==> src/rtl/axi_line_fill_master_pkg.sv <==
// Shared definitions for the AXI line-fill master: burst encodings, FSM states and line geometry.
package axi_fill_pkg;

    localparam logic [1:0] BURST_FIXED = 2'd0;
    localparam logic [1:0] BURST_INCR  = 2'd1;
    localparam logic [1:0] BURST_WRAP  = 2'd2;

    typedef enum logic [1:0] {
        S_IDLE = 2'd0,
        S_AR   = 2'd1,
        S_R    = 2'd2,
        S_RSP  = 2'd3
    } fill_state_e;

    localparam int DEF_LINE_BYTES = 64;
    localparam int DEF_DATA_WIDTH = 64;

    function automatic int beats_of(input int line_bytes, input int data_width);
        return (line_bytes * 8) / data_width;
    endfunction

    localparam int DEF_BEATS    = beats_of(DEF_LINE_BYTES, DEF_DATA_WIDTH);
    localparam int DEF_AXI_SIZE = $clog2(DEF_DATA_WIDTH / 8);

endpackage

==> src/rtl/axi_line_fill_master_if.sv <==
// AXI read-address and read-data channels between the fill master and the memory responder.
interface axi_line_fill_master_if #(
    parameter int ADDR_WIDTH = 32,
    parameter int DATA_WIDTH = 64,
    parameter int ID_WIDTH   = 4
) ();
    logic                  arvalid;
    logic                  arready;
    logic [ADDR_WIDTH-1:0] araddr;
    logic [ID_WIDTH-1:0]   arid;
    logic [3:0]            arlen;
    logic [2:0]            arsize;
    logic [1:0]            arburst;
    logic                  rvalid;
    logic                  rready;
    logic [ID_WIDTH-1:0]   rid;
    logic [DATA_WIDTH-1:0] rdata;
    logic [1:0]            rresp;
    logic                  rlast;

    modport master (
        output arvalid, araddr, arid, arlen, arsize, arburst, rready,
        input  arready, rvalid, rid, rdata, rresp, rlast
    );

    modport slave (
        input  arvalid, araddr, arid, arlen, arsize, arburst, rready,
        output arready, rvalid, rid, rdata, rresp, rlast
    );
endinterface

==> src/rtl/axi_line_fill_master_line_buf.sv <==
// Line buffer: one register per beat, flattened so beat k sits at bits [k*DATA_WIDTH +: DATA_WIDTH].
module fill_line_buf #(
    parameter int BEATS      = 8,
    parameter int DATA_WIDTH = 64,
    parameter int IDX_W      = 3
) (
    input  logic                        clk,
    input  logic                        rst_n,
    input  logic                        we_i,
    input  logic [IDX_W-1:0]            idx_i,
    input  logic [DATA_WIDTH-1:0]       data_i,
    input  logic                        clr_i,
    output logic [BEATS*DATA_WIDTH-1:0] line_o
);
    logic [BEATS-1:0][DATA_WIDTH-1:0] mem_q;

    always_ff @(posedge clk or negedge rst_n) begin
        if (!rst_n) begin
            mem_q <= '0;
        end else if (clr_i) begin
            mem_q <= '0;
        end else if (we_i) begin
            mem_q[idx_i] <= data_i;
        end
    end

    assign line_o = mem_q;
endmodule

==> src/rtl/axi_line_fill_master.sv <==
// Cache line-fill AXI read master: one AR burst per request, beats collected into a line buffer.
// CWF_WRAP_EN selects critical-word-first WRAP bursts; undefined gives line-aligned INCR bursts.
//   state  | meaning
//   S_IDLE | ready for a fill request
//   S_AR   | presenting the AR burst, waiting for arready
//   S_R    | collecting R beats until rlast
//   S_RSP  | full line presented until rsp_ready
module axi_line_fill_master
    import axi_fill_pkg::*;
#(
    parameter int                  ADDR_WIDTH = 32,
    parameter int                  DATA_WIDTH = DEF_DATA_WIDTH,
    parameter int                  ID_WIDTH   = 4,
    parameter int                  LINE_BYTES = DEF_LINE_BYTES,
    parameter logic [ID_WIDTH-1:0] FILL_ID    = '0
) (
    input  logic                    clk,
    input  logic                    rst_n,
    input  logic                    req_valid,
    output logic                    req_ready,
    input  logic [ADDR_WIDTH-1:0]   req_addr,
    axi_line_fill_master_if.master  axi,
    output logic                    rsp_valid,
    input  logic                    rsp_ready,
    output logic [LINE_BYTES*8-1:0] rsp_data,
    output logic                    rsp_err
);
    localparam int BEAT_BYTES = DATA_WIDTH / 8;
    localparam int BEATS      = beats_of(LINE_BYTES, DATA_WIDTH);
    localparam int IDX_W      = $clog2(BEATS);
    localparam int SIZE       = $clog2(BEAT_BYTES);

`ifdef CWF_WRAP_EN
    localparam int                    LINE_SHIFT = $clog2(LINE_BYTES);
    localparam logic [ADDR_WIDTH-1:0] ADDR_MASK  = ~ADDR_WIDTH'(BEAT_BYTES - 1);
    localparam logic [1:0]            BURST_KIND = BURST_WRAP;
`else
    localparam logic [ADDR_WIDTH-1:0] ADDR_MASK  = ~ADDR_WIDTH'(LINE_BYTES - 1);
    localparam logic [1:0]            BURST_KIND = BURST_INCR;
`endif

    fill_state_e           state_q, state_d;
    logic [ADDR_WIDTH-1:0] araddr_q, araddr_d;
    logic [1:0]            arburst_q, arburst_d;
    logic [IDX_W-1:0]      cnt_q, cnt_d;
    logic                  full_q, full_d;
    logic                  err_q, err_d;
    logic                  buf_we, buf_clr;
    logic [IDX_W-1:0]      buf_idx;

`ifdef CWF_WRAP_EN
    logic [IDX_W-1:0] start_q, start_d;
    assign buf_idx = start_q + cnt_q;
`else
    assign buf_idx = cnt_q;
`endif

    always_comb begin
        state_d   = state_q;
        araddr_d  = araddr_q;
        arburst_d = arburst_q;
        cnt_d     = cnt_q;
        full_d    = full_q;
        err_d     = err_q;
        buf_we    = 1'b0;
        buf_clr   = 1'b0;
`ifdef CWF_WRAP_EN
        start_d   = start_q;
`endif
        case (state_q)
            S_IDLE: if (req_valid) begin
                state_d   = S_AR;
                araddr_d  = req_addr & ADDR_MASK;
                arburst_d = BURST_KIND;
                buf_clr   = 1'b1;
`ifdef CWF_WRAP_EN
                start_d   = req_addr[LINE_SHIFT-1:SIZE];
`endif
            end
            S_AR: if (axi.arready) state_d = S_R;
            S_R: if (axi.rvalid) begin
                if (axi.rresp != 2'b00 || axi.rid != FILL_ID) err_d = 1'b1;
                // full_q marks that all slots are written; later beats are dropped as overruns
                if (full_q) begin
                    err_d = 1'b1;
                end else begin
                    buf_we = 1'b1;
                    cnt_d  = cnt_q + 1'b1;
                    if (cnt_q == IDX_W'(BEATS - 1)) full_d = 1'b1;
                end
                if (axi.rlast) begin
                    if (cnt_q != IDX_W'(BEATS - 1)) err_d = 1'b1;
                    state_d = S_RSP;
                end
            end
            S_RSP: if (rsp_ready) begin
                state_d = S_IDLE;
                cnt_d   = '0;
                full_d  = 1'b0;
                err_d   = 1'b0;
            end
            default: state_d = S_IDLE;
        endcase
    end

    always_ff @(posedge clk or negedge rst_n) begin
        if (!rst_n) begin
            state_q   <= S_IDLE;
            araddr_q  <= '0;
            arburst_q <= '0;
            cnt_q     <= '0;
            full_q    <= 1'b0;
            err_q     <= 1'b0;
`ifdef CWF_WRAP_EN
            start_q   <= '0;
`endif
        end else begin
            state_q   <= state_d;
            araddr_q  <= araddr_d;
            arburst_q <= arburst_d;
            cnt_q     <= cnt_d;
            full_q    <= full_d;
            err_q     <= err_d;
`ifdef CWF_WRAP_EN
            start_q   <= start_d;
`endif
        end
    end

    fill_line_buf #(
        .BEATS     (BEATS),
        .DATA_WIDTH(DATA_WIDTH),
        .IDX_W     (IDX_W)
    ) u_line_buf (
        .clk   (clk),
        .rst_n (rst_n),
        .we_i  (buf_we),
        .idx_i (buf_idx),
        .data_i(axi.rdata),
        .clr_i (buf_clr),
        .line_o(rsp_data)
    );

    // rst_n gating keeps req_ready low while reset is held, even though S_IDLE is the reset state
    assign req_ready   = (state_q == S_IDLE) && rst_n;
    assign axi.arvalid = (state_q == S_AR);
    assign axi.araddr  = araddr_q;
    assign axi.arid    = FILL_ID;
    assign axi.arlen   = 4'(BEATS - 1);
    assign axi.arsize  = 3'(SIZE);
    assign axi.arburst = arburst_q;
    assign axi.rready  = (state_q == S_R);
    assign rsp_valid   = (state_q == S_RSP);
    assign rsp_err     = (state_q == S_RSP) && err_q;
endmodule

==> src/flat_wrapper.sv <==
// flat-port wrapper written by rule: the top's interface ports become plain ports
module axi_line_fill_master_flat import axi_fill_pkg::*;
#(
    parameter int                  ADDR_WIDTH = 32,
    parameter int                  DATA_WIDTH = DEF_DATA_WIDTH,
    parameter int                  ID_WIDTH   = 4,
    parameter int                  LINE_BYTES = DEF_LINE_BYTES,
    parameter logic [ID_WIDTH-1:0] FILL_ID    = '0
)
  (clk, rst_n, req_valid, req_ready, req_addr, rsp_valid, rsp_ready, rsp_data, rsp_err, axi_arvalid, axi_araddr, axi_arid, axi_arlen, axi_arsize, axi_arburst, axi_rready, axi_arready, axi_rvalid, axi_rid, axi_rdata, axi_rresp, axi_rlast);
  axi_line_fill_master_if #(.ADDR_WIDTH(ADDR_WIDTH), .DATA_WIDTH(DATA_WIDTH), .ID_WIDTH(ID_WIDTH)) axi_i ();
  input  logic clk;
  input  logic rst_n;
  input  logic req_valid;
  output logic req_ready;
  input  logic [ADDR_WIDTH-1:0] req_addr;
  output logic rsp_valid;
  input  logic rsp_ready;
  output logic [LINE_BYTES*8-1:0] rsp_data;
  output logic rsp_err;
  output wire logic [$bits(axi_i.arvalid)-1:0] axi_arvalid;
  output wire logic [$bits(axi_i.araddr)-1:0] axi_araddr;
  output wire logic [$bits(axi_i.arid)-1:0] axi_arid;
  output wire logic [$bits(axi_i.arlen)-1:0] axi_arlen;
  output wire logic [$bits(axi_i.arsize)-1:0] axi_arsize;
  output wire logic [$bits(axi_i.arburst)-1:0] axi_arburst;
  output wire logic [$bits(axi_i.rready)-1:0] axi_rready;
  input wire logic [$bits(axi_i.arready)-1:0] axi_arready;
  input wire logic [$bits(axi_i.rvalid)-1:0] axi_rvalid;
  input wire logic [$bits(axi_i.rid)-1:0] axi_rid;
  input wire logic [$bits(axi_i.rdata)-1:0] axi_rdata;
  input wire logic [$bits(axi_i.rresp)-1:0] axi_rresp;
  input wire logic [$bits(axi_i.rlast)-1:0] axi_rlast;
  assign axi_arvalid = axi_i.arvalid;
  assign axi_araddr = axi_i.araddr;
  assign axi_arid = axi_i.arid;
  assign axi_arlen = axi_i.arlen;
  assign axi_arsize = axi_i.arsize;
  assign axi_arburst = axi_i.arburst;
  assign axi_rready = axi_i.rready;
  assign axi_i.arready = axi_arready;
  assign axi_i.rvalid = axi_rvalid;
  assign axi_i.rid = axi_rid;
  assign axi_i.rdata = axi_rdata;
  assign axi_i.rresp = axi_rresp;
  assign axi_i.rlast = axi_rlast;
  axi_line_fill_master #(.ADDR_WIDTH(ADDR_WIDTH), .DATA_WIDTH(DATA_WIDTH), .ID_WIDTH(ID_WIDTH), .LINE_BYTES(LINE_BYTES), .FILL_ID(FILL_ID)) u_core (.clk(clk), .rst_n(rst_n), .req_valid(req_valid), .req_ready(req_ready), .req_addr(req_addr), .axi(axi_i), .rsp_valid(rsp_valid), .rsp_ready(rsp_ready), .rsp_data(rsp_data), .rsp_err(rsp_err));
endmodule
==> config.mk <==
export PLATFORM = ihp-sg13g2
export DESIGN_NAME = axi_line_fill_master_flat
export DESIGN_NICKNAME = d
export VERILOG_FILES = /design/src/rtl/axi_line_fill_master_pkg.sv /design/src/rtl/axi_line_fill_master_if.sv /design/src/rtl/axi_line_fill_master_line_buf.sv /design/src/rtl/axi_line_fill_master.sv /design/src/flat_wrapper.sv
export SDC_FILE = /design/constraint.sdc
export NUM_CORES = 1
export LEC_CHECK = 0
export BUFFER_PORTS_ARGS = -buffer_cell sg13g2_buf_2
export CAP_MARGIN = 20
export CELL_PAD_IN_SITES_DETAIL_PLACEMENT = 1
export CELL_PAD_IN_SITES_GLOBAL_PLACEMENT = 1
export CORE_MARGIN = 22
export CORE_UTILIZATION = 41
export CTS_BUF_LIST = sg13g2_buf_2
export CTS_CLUSTER_SIZE = 4
export DETAILED_ROUTE_END_ITERATION = 12
export MAX_ROUTING_LAYER = Metal4
export PLACE_DENSITY_LB_ADDON = 0.2
export SETUP_SLACK_MARGIN = 0.2
export SLEW_MARGIN = 5
export SYNTH_ARGS = -nofsm -noshare
export SYNTH_HDL_FRONTEND = slang
export SYNTH_HIERARCHICAL = 1
export SYNTH_SLANG_ARGS = --single-unit
==> constraint.sdc <==
create_clock -name clk -period 1.6 [get_ports clk]
set_input_delay 0.32 -clock clk [delete_from_list [all_inputs] [get_ports clk]]
set_output_delay 0.32 -clock clk [all_outputs]
set_load 0.005 [all_outputs]
# Word-level counts from Yosys, hierarchy flattened
# Cells that the tools add are included.
# op_classes
n_reduce_logical,13
order_cmp,2
n_addsub,1
muxes,31
eq_ne,11
# ops
op,n
2-to-1 mux 512 bit,2
bitwise mux 512 bit,1
demux 64 bit (select 3 bit),1
2-to-1 mux 64 bit,1
2-to-1 mux 1 bit,14
2-to-1 mux 2 bit,5
2-to-1 mux 3 bit,3
inequality test 2 x 1 -> 1 bit (second input constant),4
case mux 2 bit (4 select lines),1
case mux 3 bit (2 select lines),1
nonzero test 2 bit,3
AND reduction 5 bit,1
== test 2 bit (second input constant),2
less-than comparator 3 x 4 -> 1 bit (second input constant),1
inequality test 2 bit (second input constant),2
case mux 1 bit (2 select lines),2
AND reduction 4 bit,1
nonzero test 4 bit,1
adder 3 x 1 -> 3 bit (second input constant),1
== test 3 bit (second input constant),1
>= comparator 3 x 1 -> 1 bit (second input constant),1
logical AND 1 bit,3
inequality test 3 bit (second input constant),1
AND reduction 3 bit,1
4 further kinds,4
# word_totals
input_bits,109
elab_cells,72
ff_bits,546

# Depth between registers and ports, before layout
# Gate-level depths: netlist of the first run.
# depth
ltp_word,8
depth_mapped,12
ltp_nobuf,5

# By module
# The synthesis of the first run kept the hierarchy.
# by_module_without_submodules
mod,seq_area_each_um2,instances,cells_per_inst,area_per_inst_um2
fill_line_buf,25082.3,1,1872,42017.9
axi_line_fill_master,1665.6,1,130,2850.3

# Worst setup path before layout of the first run
# OpenSTA, ideal clock, no wires.
# synth_path
path_type,in2reg
from,input axi_rvalid
to,"register u_core.u_line_buf.mem_q, in the netlist u_core/u_line_buf/line_o[438]"
path_slack_ns,0.190
path_stages,8
t_required_ns,1.482
setup_time_ns,0.118
arrival_ns,1.292
path_cell_list,nand3b_1 nor2_2 buf_16 nor2b_2 nand3_1 buf_8 buf_16 mux2_1
# synth_via
elab_chain_len,3
# synth_lines
item,line,rtl
from (decl),flat_wrapper.sv:29,input wire logic [$bits(axi_i.rvalid)-1:0] axi_rvalid;
2-to-1 mux 1 bit,axi_line_fill_master.sv:81,S_R: if (axi.rvalid) begin
2-to-1 mux 1 bit,axi_line_fill_master.sv:70,case (state_q)
via u_core.buf_we,axi_line_fill_master.sv:48,"logic buf_we, buf_clr;"
nonzero test 2 bit (no line),-,
"to (signal, indexed assignment)",axi_line_fill_master_line_buf.sv:23,mem_q[idx_i] <= data_i;
to (decl),axi_line_fill_master_line_buf.sv:15,logic [BEATS-1:0][DATA_WIDTH-1:0] mem_q;
# The timed path passes the listed nets, and every way through them passes these cells.
# A chain may end at the register's enable or synchronous reset.

# Worst setup path in the final report of the first run
# layout_path
from,register u_core.state_q[1]
to,"register u_core.u_line_buf.mem_q, in the netlist u_core/u_line_buf/line_o[444]"
# layout_via
elab_chain_len,3
word_cells_on_any_way,6
classes_between,1 x eq/ne; 3 x mux; 2 x reduce/logical
# layout_lines
item,line,rtl
from (decl),axi_line_fill_master.sv:42,"fill_state_e state_q, state_d;"
from (signal assigned),axi_line_fill_master.sv:118,state_q <= state_d;
== test 2 bit,axi_line_fill_master.sv:70,
2-to-1 mux 1 bit,axi_line_fill_master.sv:70,
via u_core.buf_we,axi_line_fill_master.sv:48,
nonzero test 2 bit (no line),-,
# The timed path passes the listed nets, and every way through them passes these cells.

==> impl_metrics.ini, run 1 <==
[placement]
io_buffers = 646
dpl.cell_count = 2845
place_ws_ns = -0.266
dpl.hpwl_um = 102000
place_congestion = 0.801

[clock_network]
htree_num_levels = 5
clock-sinks = 546
cts_tree = built
clk_latency_ns = 0.74
cts-root-buf = buf_2
cts_made_buffers = 190
path_clk_slew_ns = 0.05
cts_buffer_depth = 4

[die]
dieArea_mm2 = 0.140
die_h_um = 375
io_pins = 671
die_w_um = 375
core_mm2 = 0.109
n_tap_cell = 0
core.rowCount = 87
start_util_pct = 41.3

[timing]
worst_pin_slew_ns = 0.421
timing.final.crit_period_ns = 1.66
max_freq_mhz = 601
maxSlewViolCount = 0
rsz0062_at_grt = yes
fin_skew_ns = 0.0453
finalSetupViolations = 71
slew_headroom_pct = 83.2
min_period_over_period_pct = 104
drv_fanout = 1
finalWorstSetupSlack_ns = -0.0626
whs_ns = 0.116
finalHoldViolCount = 0
tns_ns = -1.17

[global_route]
track_usage_pct = 16.6
grt_pass1_wl_um = 189000
grt_overflow = 0
antenna_found_initial = 1
grt_start_max_net_pins = 17
grt_pass1_vias = 21200

[worst_setup_path]
rr_worst_depth = 12
critPathKind = flop to flop
crit_required_ns = 2.23
rrSetupSlack_ns = -0.06
startpoint_type = flop
r2r-start = u_core/state_q[1]$_DFFE_PN0P_
end_kind = flop
regToRegEndpoint = u_core/u_line_buf/line_o[444]$_DFFE_PN0P_
arrival_ns = 2.29
path_max_fanout = 7

[routing]
drtIter0Drc = 951
drt-pass1-iter-count = 5
routed_wl_um = 141000
via_per_inst = 5.84
drc = 0
drtAntennaViolNets = 0
vias = 20000
avgRoutedWirePerCell_um = 41.0

[yosys]
synth_largest_area_cell = dfrbpq_1
synthTopCellsByArea = dfrbpq_1, mux2_1, nor2b_1
synth-seq-cells = 546
ys_types = 28
syn_inst = 2002
synth_ff_type = dfrbpq_1
ys_seq_area_share_pct = 59.6
synth_top_area_share_pct = 59.6
ys_warn_count = 5
synth_area_per_cell_um2 = 22.4
syn_area_mm2 = 0.0449

[layout]
fillCellCount = 6405
multi_input_area_mm2 = 0.0159
layout-area-overhead-vs-synth_pct = 42.6
seq_area_mm2 = 0.0273
final_nets = 3507
drive_gt1_share_pct = 46.3
final_cells = 3428

[hold_path]
hp-class = primary input to async pin

[flow_run]
maxCapViolCount = 0

[outcome]
run_status = finished with violations
failed_checks = fanout limit, setup timing

[pwr]
ir_drop_uv = 14900
finalPower_mw = 50.9
powerDensity_mw_per_mm2 = 795
p_leak_nw = 3090
critical path, cell delays in order, from the launching register on:
cell and delay (ns):
dfrbpq_2 0.21, buf_1 0.10, nand3b_1 0.16, nor2_2 0.14, buf_1 0.09, nor2b_2 0.13
buf_2 0.10, nand3_1 0.11, buf_8 0.13, buf_16 0.09, buf_8 0.08, buf_16 0.07
mux2_1 0.14
area by class of cell:
type | count | area share [%]
tie cells | 18 | 0.204
repair buffers | 1406 | 29.2
multi-input cells | 1232 | 24.8
clock inverters | 18 | 0.153
flip-flops and latches | 546 | 42.7
clock buffers | 203 | 2.88
diodes | 1 | 0.00851
inverters | 4 | 0.0454
kinds of logic (layout without fill, tap and decap cells):
group | after synthesis | in the layout | synth area share, %
other | 2 | 19 | 0.0324
AOI/OAI and AO/OA | 78 | 78 | 1.60
muxes | 475 | 475 | 19.3
DFF | 546 | 546 | 59.6
and+or+nand+nor | 679 | 679 | 13.2
buffers and inverters | 222 | 1631 | 6.26
flip-flops by register name, indices dropped and copies added, names as in the netlist:
signal	count
u_core/axi.araddr	26
u_core/axi.arburst	1
u_core/buf_idx	3
u_core/err_q	1
u_core/full_q	1
u_core/state_q	2
u_core/u_line_buf/line_o	512
layout by cell type, fill, tap and decap left out, drive strengths merged:
master / instances
nand4: 1
and2: 6
tielo: 13
dlygate4sd3: 151
mux2: 475
nand3: 5
antennanp: 1
and4: 1
nand2b: 2
nor4: 2
o21ai: 5
nand2: 136
inv: 22
a221oi: 1
dfrbpq: 546
nor2b: 517
nor2: 8
nand3b: 1
a21oi: 70
tiehi: 5
buf: 1458
a22oi: 2
power by group:
group	total [mW]	switching [mW]	internal (mW)
clock network	6.20	3.67	2.52
logic	16.2	6.47	9.76
registers	28.5	2.52	25.9
what timing repair did:
action | 4_1_cts | 5_1_grt
hold buffers | 98 | 53
endpoints found under the hold margin | 408 | 56
gates resized for setup | 361 | 438
setup endpoints to repair | 748 | 1058
setup buffers | 71 | 139
pin swaps | 79 | 32
Yosys cell counts, types with 2 or more instances:
master	number
dfrbpq_1	546
nor2b_1	514
mux2_1	463
nand2_1	135
buf_1	103
a21oi_1	70
buf_2	46
buf_8	38
buf_4	22
mux2_2	12
buf_16	9
and2_1	6
nand3_1	5
nor2_1	5
o21ai_1	5
inv_1	4
nor2_2	3
nor2b_2	3
a22oi_1	2
nand2b_1	2
nor4_1	2
metrics by stage:
step	area, um^2	util [%]
2_1_floorplan	45000	-
3_3_place_gp	52400	48.2
3_5_place_dp	52400	48.2
4_1_cts	59300	54.5
5_1_grt	64000	58.8
6_report	64000	58.8
worst max path at each step:
stage / start / end / slack [ns] / cells past startpoint
floorplan: axi_rvalid / u_core/u_line_buf/line_o[438]$_DFFE_PN0P_ / 0.20 / 8
global placement: axi_rvalid / u_core/u_line_buf/line_o[201]$_DFFE_PN0P_ / -0.13 / 8
detailed placement: rst_n / u_core/u_line_buf/line_o[64]$_DFFE_PN0P_ / -0.27 / 6
CTS: u_core/state_q[1]$_DFFE_PN0P_ / rsp_err / -0.08 / 4
global route: u_core/state_q[1]$_DFFE_PN0P_ / req_ready / -0.24 / 4
finish: u_core/state_q[1]$_DFFE_PN0P_ / u_core/u_line_buf/line_o[444]$_DFFE_PN0P_ / -0.06 / 12
layer usage:
layer	GRT usage (%)	up-vias	part of all wire, %	wire [um]
Metal1	-	9768	-	-
Metal2	29.4	9951	54	76000
Metal3	19.4	314	44	61600
Metal4	0.191	0	2.2	3070
Metal5	-	-	0	0
Note: power is estimated with default switching activity, not from simulation.
==> inputs of run 2 (changes only) <==
==> constraint.sdc (replaced) <==
create_clock -name clk -period 1.6 [get_ports clk]
set_input_delay 0.32 -clock clk [delete_from_list [all_inputs] [get_ports clk]]
set_output_delay 0.32 -clock clk [all_outputs]
set_load 0.1 [all_outputs]
==> run 2 against run 1 <==
- sequential power is 8.1% higher
- worst hold slack lost 0.018 ns
- via count increased by 12%
- die area is the same
- the run still ends with fanout limit, setup timing unresolved
- clock skew barely moved
- first-iteration DRC count rose by 74%
- fmax down 5.5%
- combinational power grew to 2.8 times the previous value
==> impl_metrics.ini, run 2 (same netlist as run 1, synthesis figures left out) <==
[timing]
min_period_over_period_pct = 110
rsz0062_at_grt = yes
finalSetupViolations = 342
finalHoldViolCount = 0
fin_skew_ns = 0.0452
timing.final.crit_period_ns = 1.76
slew_headroom_pct = 82.0
max_freq_mhz = 568
worst_pin_slew_ns = 0.451
finalWorstSetupSlack_ns = -0.160
drv_fanout = 1
maxSlewViolCount = 0

[pwr]
ir_drop_uv = 23700
finalPower_mw = 82.1
powerDensity_mw_per_mm2 = 1070
p_leak_nw = 2740

[layout]
fin_area_mm2 = 0.0768
final_nets = 3521
layout_commonest_cell = dfrbpq_2
drive_gt1_share_pct = 51.7
final_cell_mix = dfrbpq_2, nor2b_1, mux2_1
layout-area-overhead-vs-synth_pct = 71.2
largest_reg_flops = 512

[worst_setup_path]
end_kind = flop
path_max_fanout = 7
arrival_ns = 2.34
critPathKind = flop to flop
startpoint_type = flop
crit_required_ns = 2.18

[global_route]
grt_pass1_vias = 21400
grt_start_max_net_pins = 17
track_usage_pct = 16.8
grt_pass1_wl_um = 192000
antenna_found_initial = 2
grt_overflow = 0

[clock_network]
htree_num_levels = 5
cts_made_buffers = 188
cts_tree = built
clk_latency_ns = 0.75
cts_buffer_depth = 4
path_clk_slew_ns = 0.06
clock-sinks = 546
cts-root-buf = buf_2

[routing]
via_per_inst = 6.53
avgRoutedWirePerCell_um = 51.8
vias = 22400
wl_metal2_um = 100000
drc = 0
top_layer = Metal4
drtIter0Drc = 1655
wl_metal4_um = 8840
drt-pass1-iter-count = 7
drtAntennaViolNets = 0
routed_wl_um = 178000
route.metal3.wl_um = 68900

[outcome]
run_status = finished with violations
failed_checks = fanout limit, setup timing

[die]
core.rowCount = 87
n_tap_cell = 0
die_h_um = 375
core_mm2 = 0.109
dieArea_mm2 = 0.140
die_w_um = 375
start_util_pct = 41.3
io_pins = 671

[placement]
dpl.hpwl_um = 101000
place_congestion = 0.797
place_area_mm2 = 0.0521
io_buffers = 646

[flow_run]
maxCapViolCount = 0

[hold_path]
hp-class = primary input to async pin
-- run 2: changes by cell type in the layout (fill, tap and decap cells not counted), moves of 7 or more --
cell	previous run	this run
a21oi_2	52	42
buf_1	348	415
buf_4	34	26
dlygate4sd3_1	151	105
inv_1	20	13
buf_8	147	298
buf_16	86	383
dfrbpq_1	218	5
a21oi_1	18	28
dfrbpq_2	328	541
nand2_2	66	52
buf_2	843	394
nand2_1	70	84
-- run 2: critical path: stages, from the launching register on --
cell and delay [ns]:
dfrbpq_2 0.21, buf_1 0.08, buf_2 0.08, nand3b_1 0.17, nor2_2 0.14, buf_2 0.13
buf_1 0.10, nand3_1 0.14, buf_2 0.14, buf_16 0.09, buf_2 0.10, buf_16 0.09
mux2_1 0.14
-- run 2: timing repair --
action | CTS | global route
gates resized for setup | 790 | 1532
pin swaps | 4 | 54
setup buffers | 46 | 223
endpoints found under the hold margin | 368 | 8
hold buffers | 100 | 5
setup endpoints to repair | 832 | 1064
-- run 2: layer usage --
layer / track usage (%) / vias up
Metal1: - / 9777
Metal2: 30.0 / 11800
Metal3: 19.3 / 839
Metal4: 0.358 / 0
Metal5: - / -
-- run 2: path summary, 6_finish.rpt --
kind | slack (ns) | end | from | cells after the start
worst max-delay path | -0.16 | u_core/u_line_buf/line_o[382]$_DFFE_PN0P_ | u_core/state_q[0]$_DFFE_PN0P_ | 12
worst min-delay path | 0.1 | u_core/u_line_buf/line_o[176]$_DFFE_PN0P_ | rst_n | 3
worst max register to register | -0.16 | u_core/u_line_buf/line_o[382]$_DFFE_PN0P_ | u_core/state_q[0]$_DFFE_PN0P_ | 12
worst min register to register | 0.32 | u_core/u_line_buf/line_o[507]$_DFFE_PN0P_ | u_core/u_line_buf/line_o[507]$_DFFE_PN0P_ | 2
max in group asynchronous | 0.58 | u_core/u_line_buf/line_o[202]$_DFFE_PN0P_ | rst_n | 5
min in group clk | 0.14 | u_core/u_line_buf/line_o[467]$_DFFE_PN0P_ | axi_rdata[19] | 4
-- run 2: power breakdown --
group / switching [mW] / internal (mW)
logic: 24.5 / 20.3
registers: 4.48 / 26.3
clock network: 4.14 / 2.47
-- run 2: layout make-up --
type	instances	area, um^2
Antenna cell	1	5.44
Clock buffer	199	1810
Fill cell	5366	32000
Multi-Input combinational cell	1232	15800
Clock inverter	10	54.4
Inverter	4	23.6
Sequential cell	546	27700
Timing Repair Buffer	1422	31300
Tie cell	18	131
-- run 2: metrics by stage --
step	cells	worst slack (ns)	utilization (%)	setup TNS, ns	hold WS (ns)
after floorplan	2018	0.198	-	0	0.280
after global placement	2847	-0.108	47.9	-4.32	0.277
after detailed placement	2848	-0.131	47.9	-5.69	0.276
after CTS	3203	-0.107	56.9	-0.424	0.0294
after global routing	3432	-0.273	70.6	-61.95	-0.00295
final	3432	-0.160	70.6	-11.76	0.0980
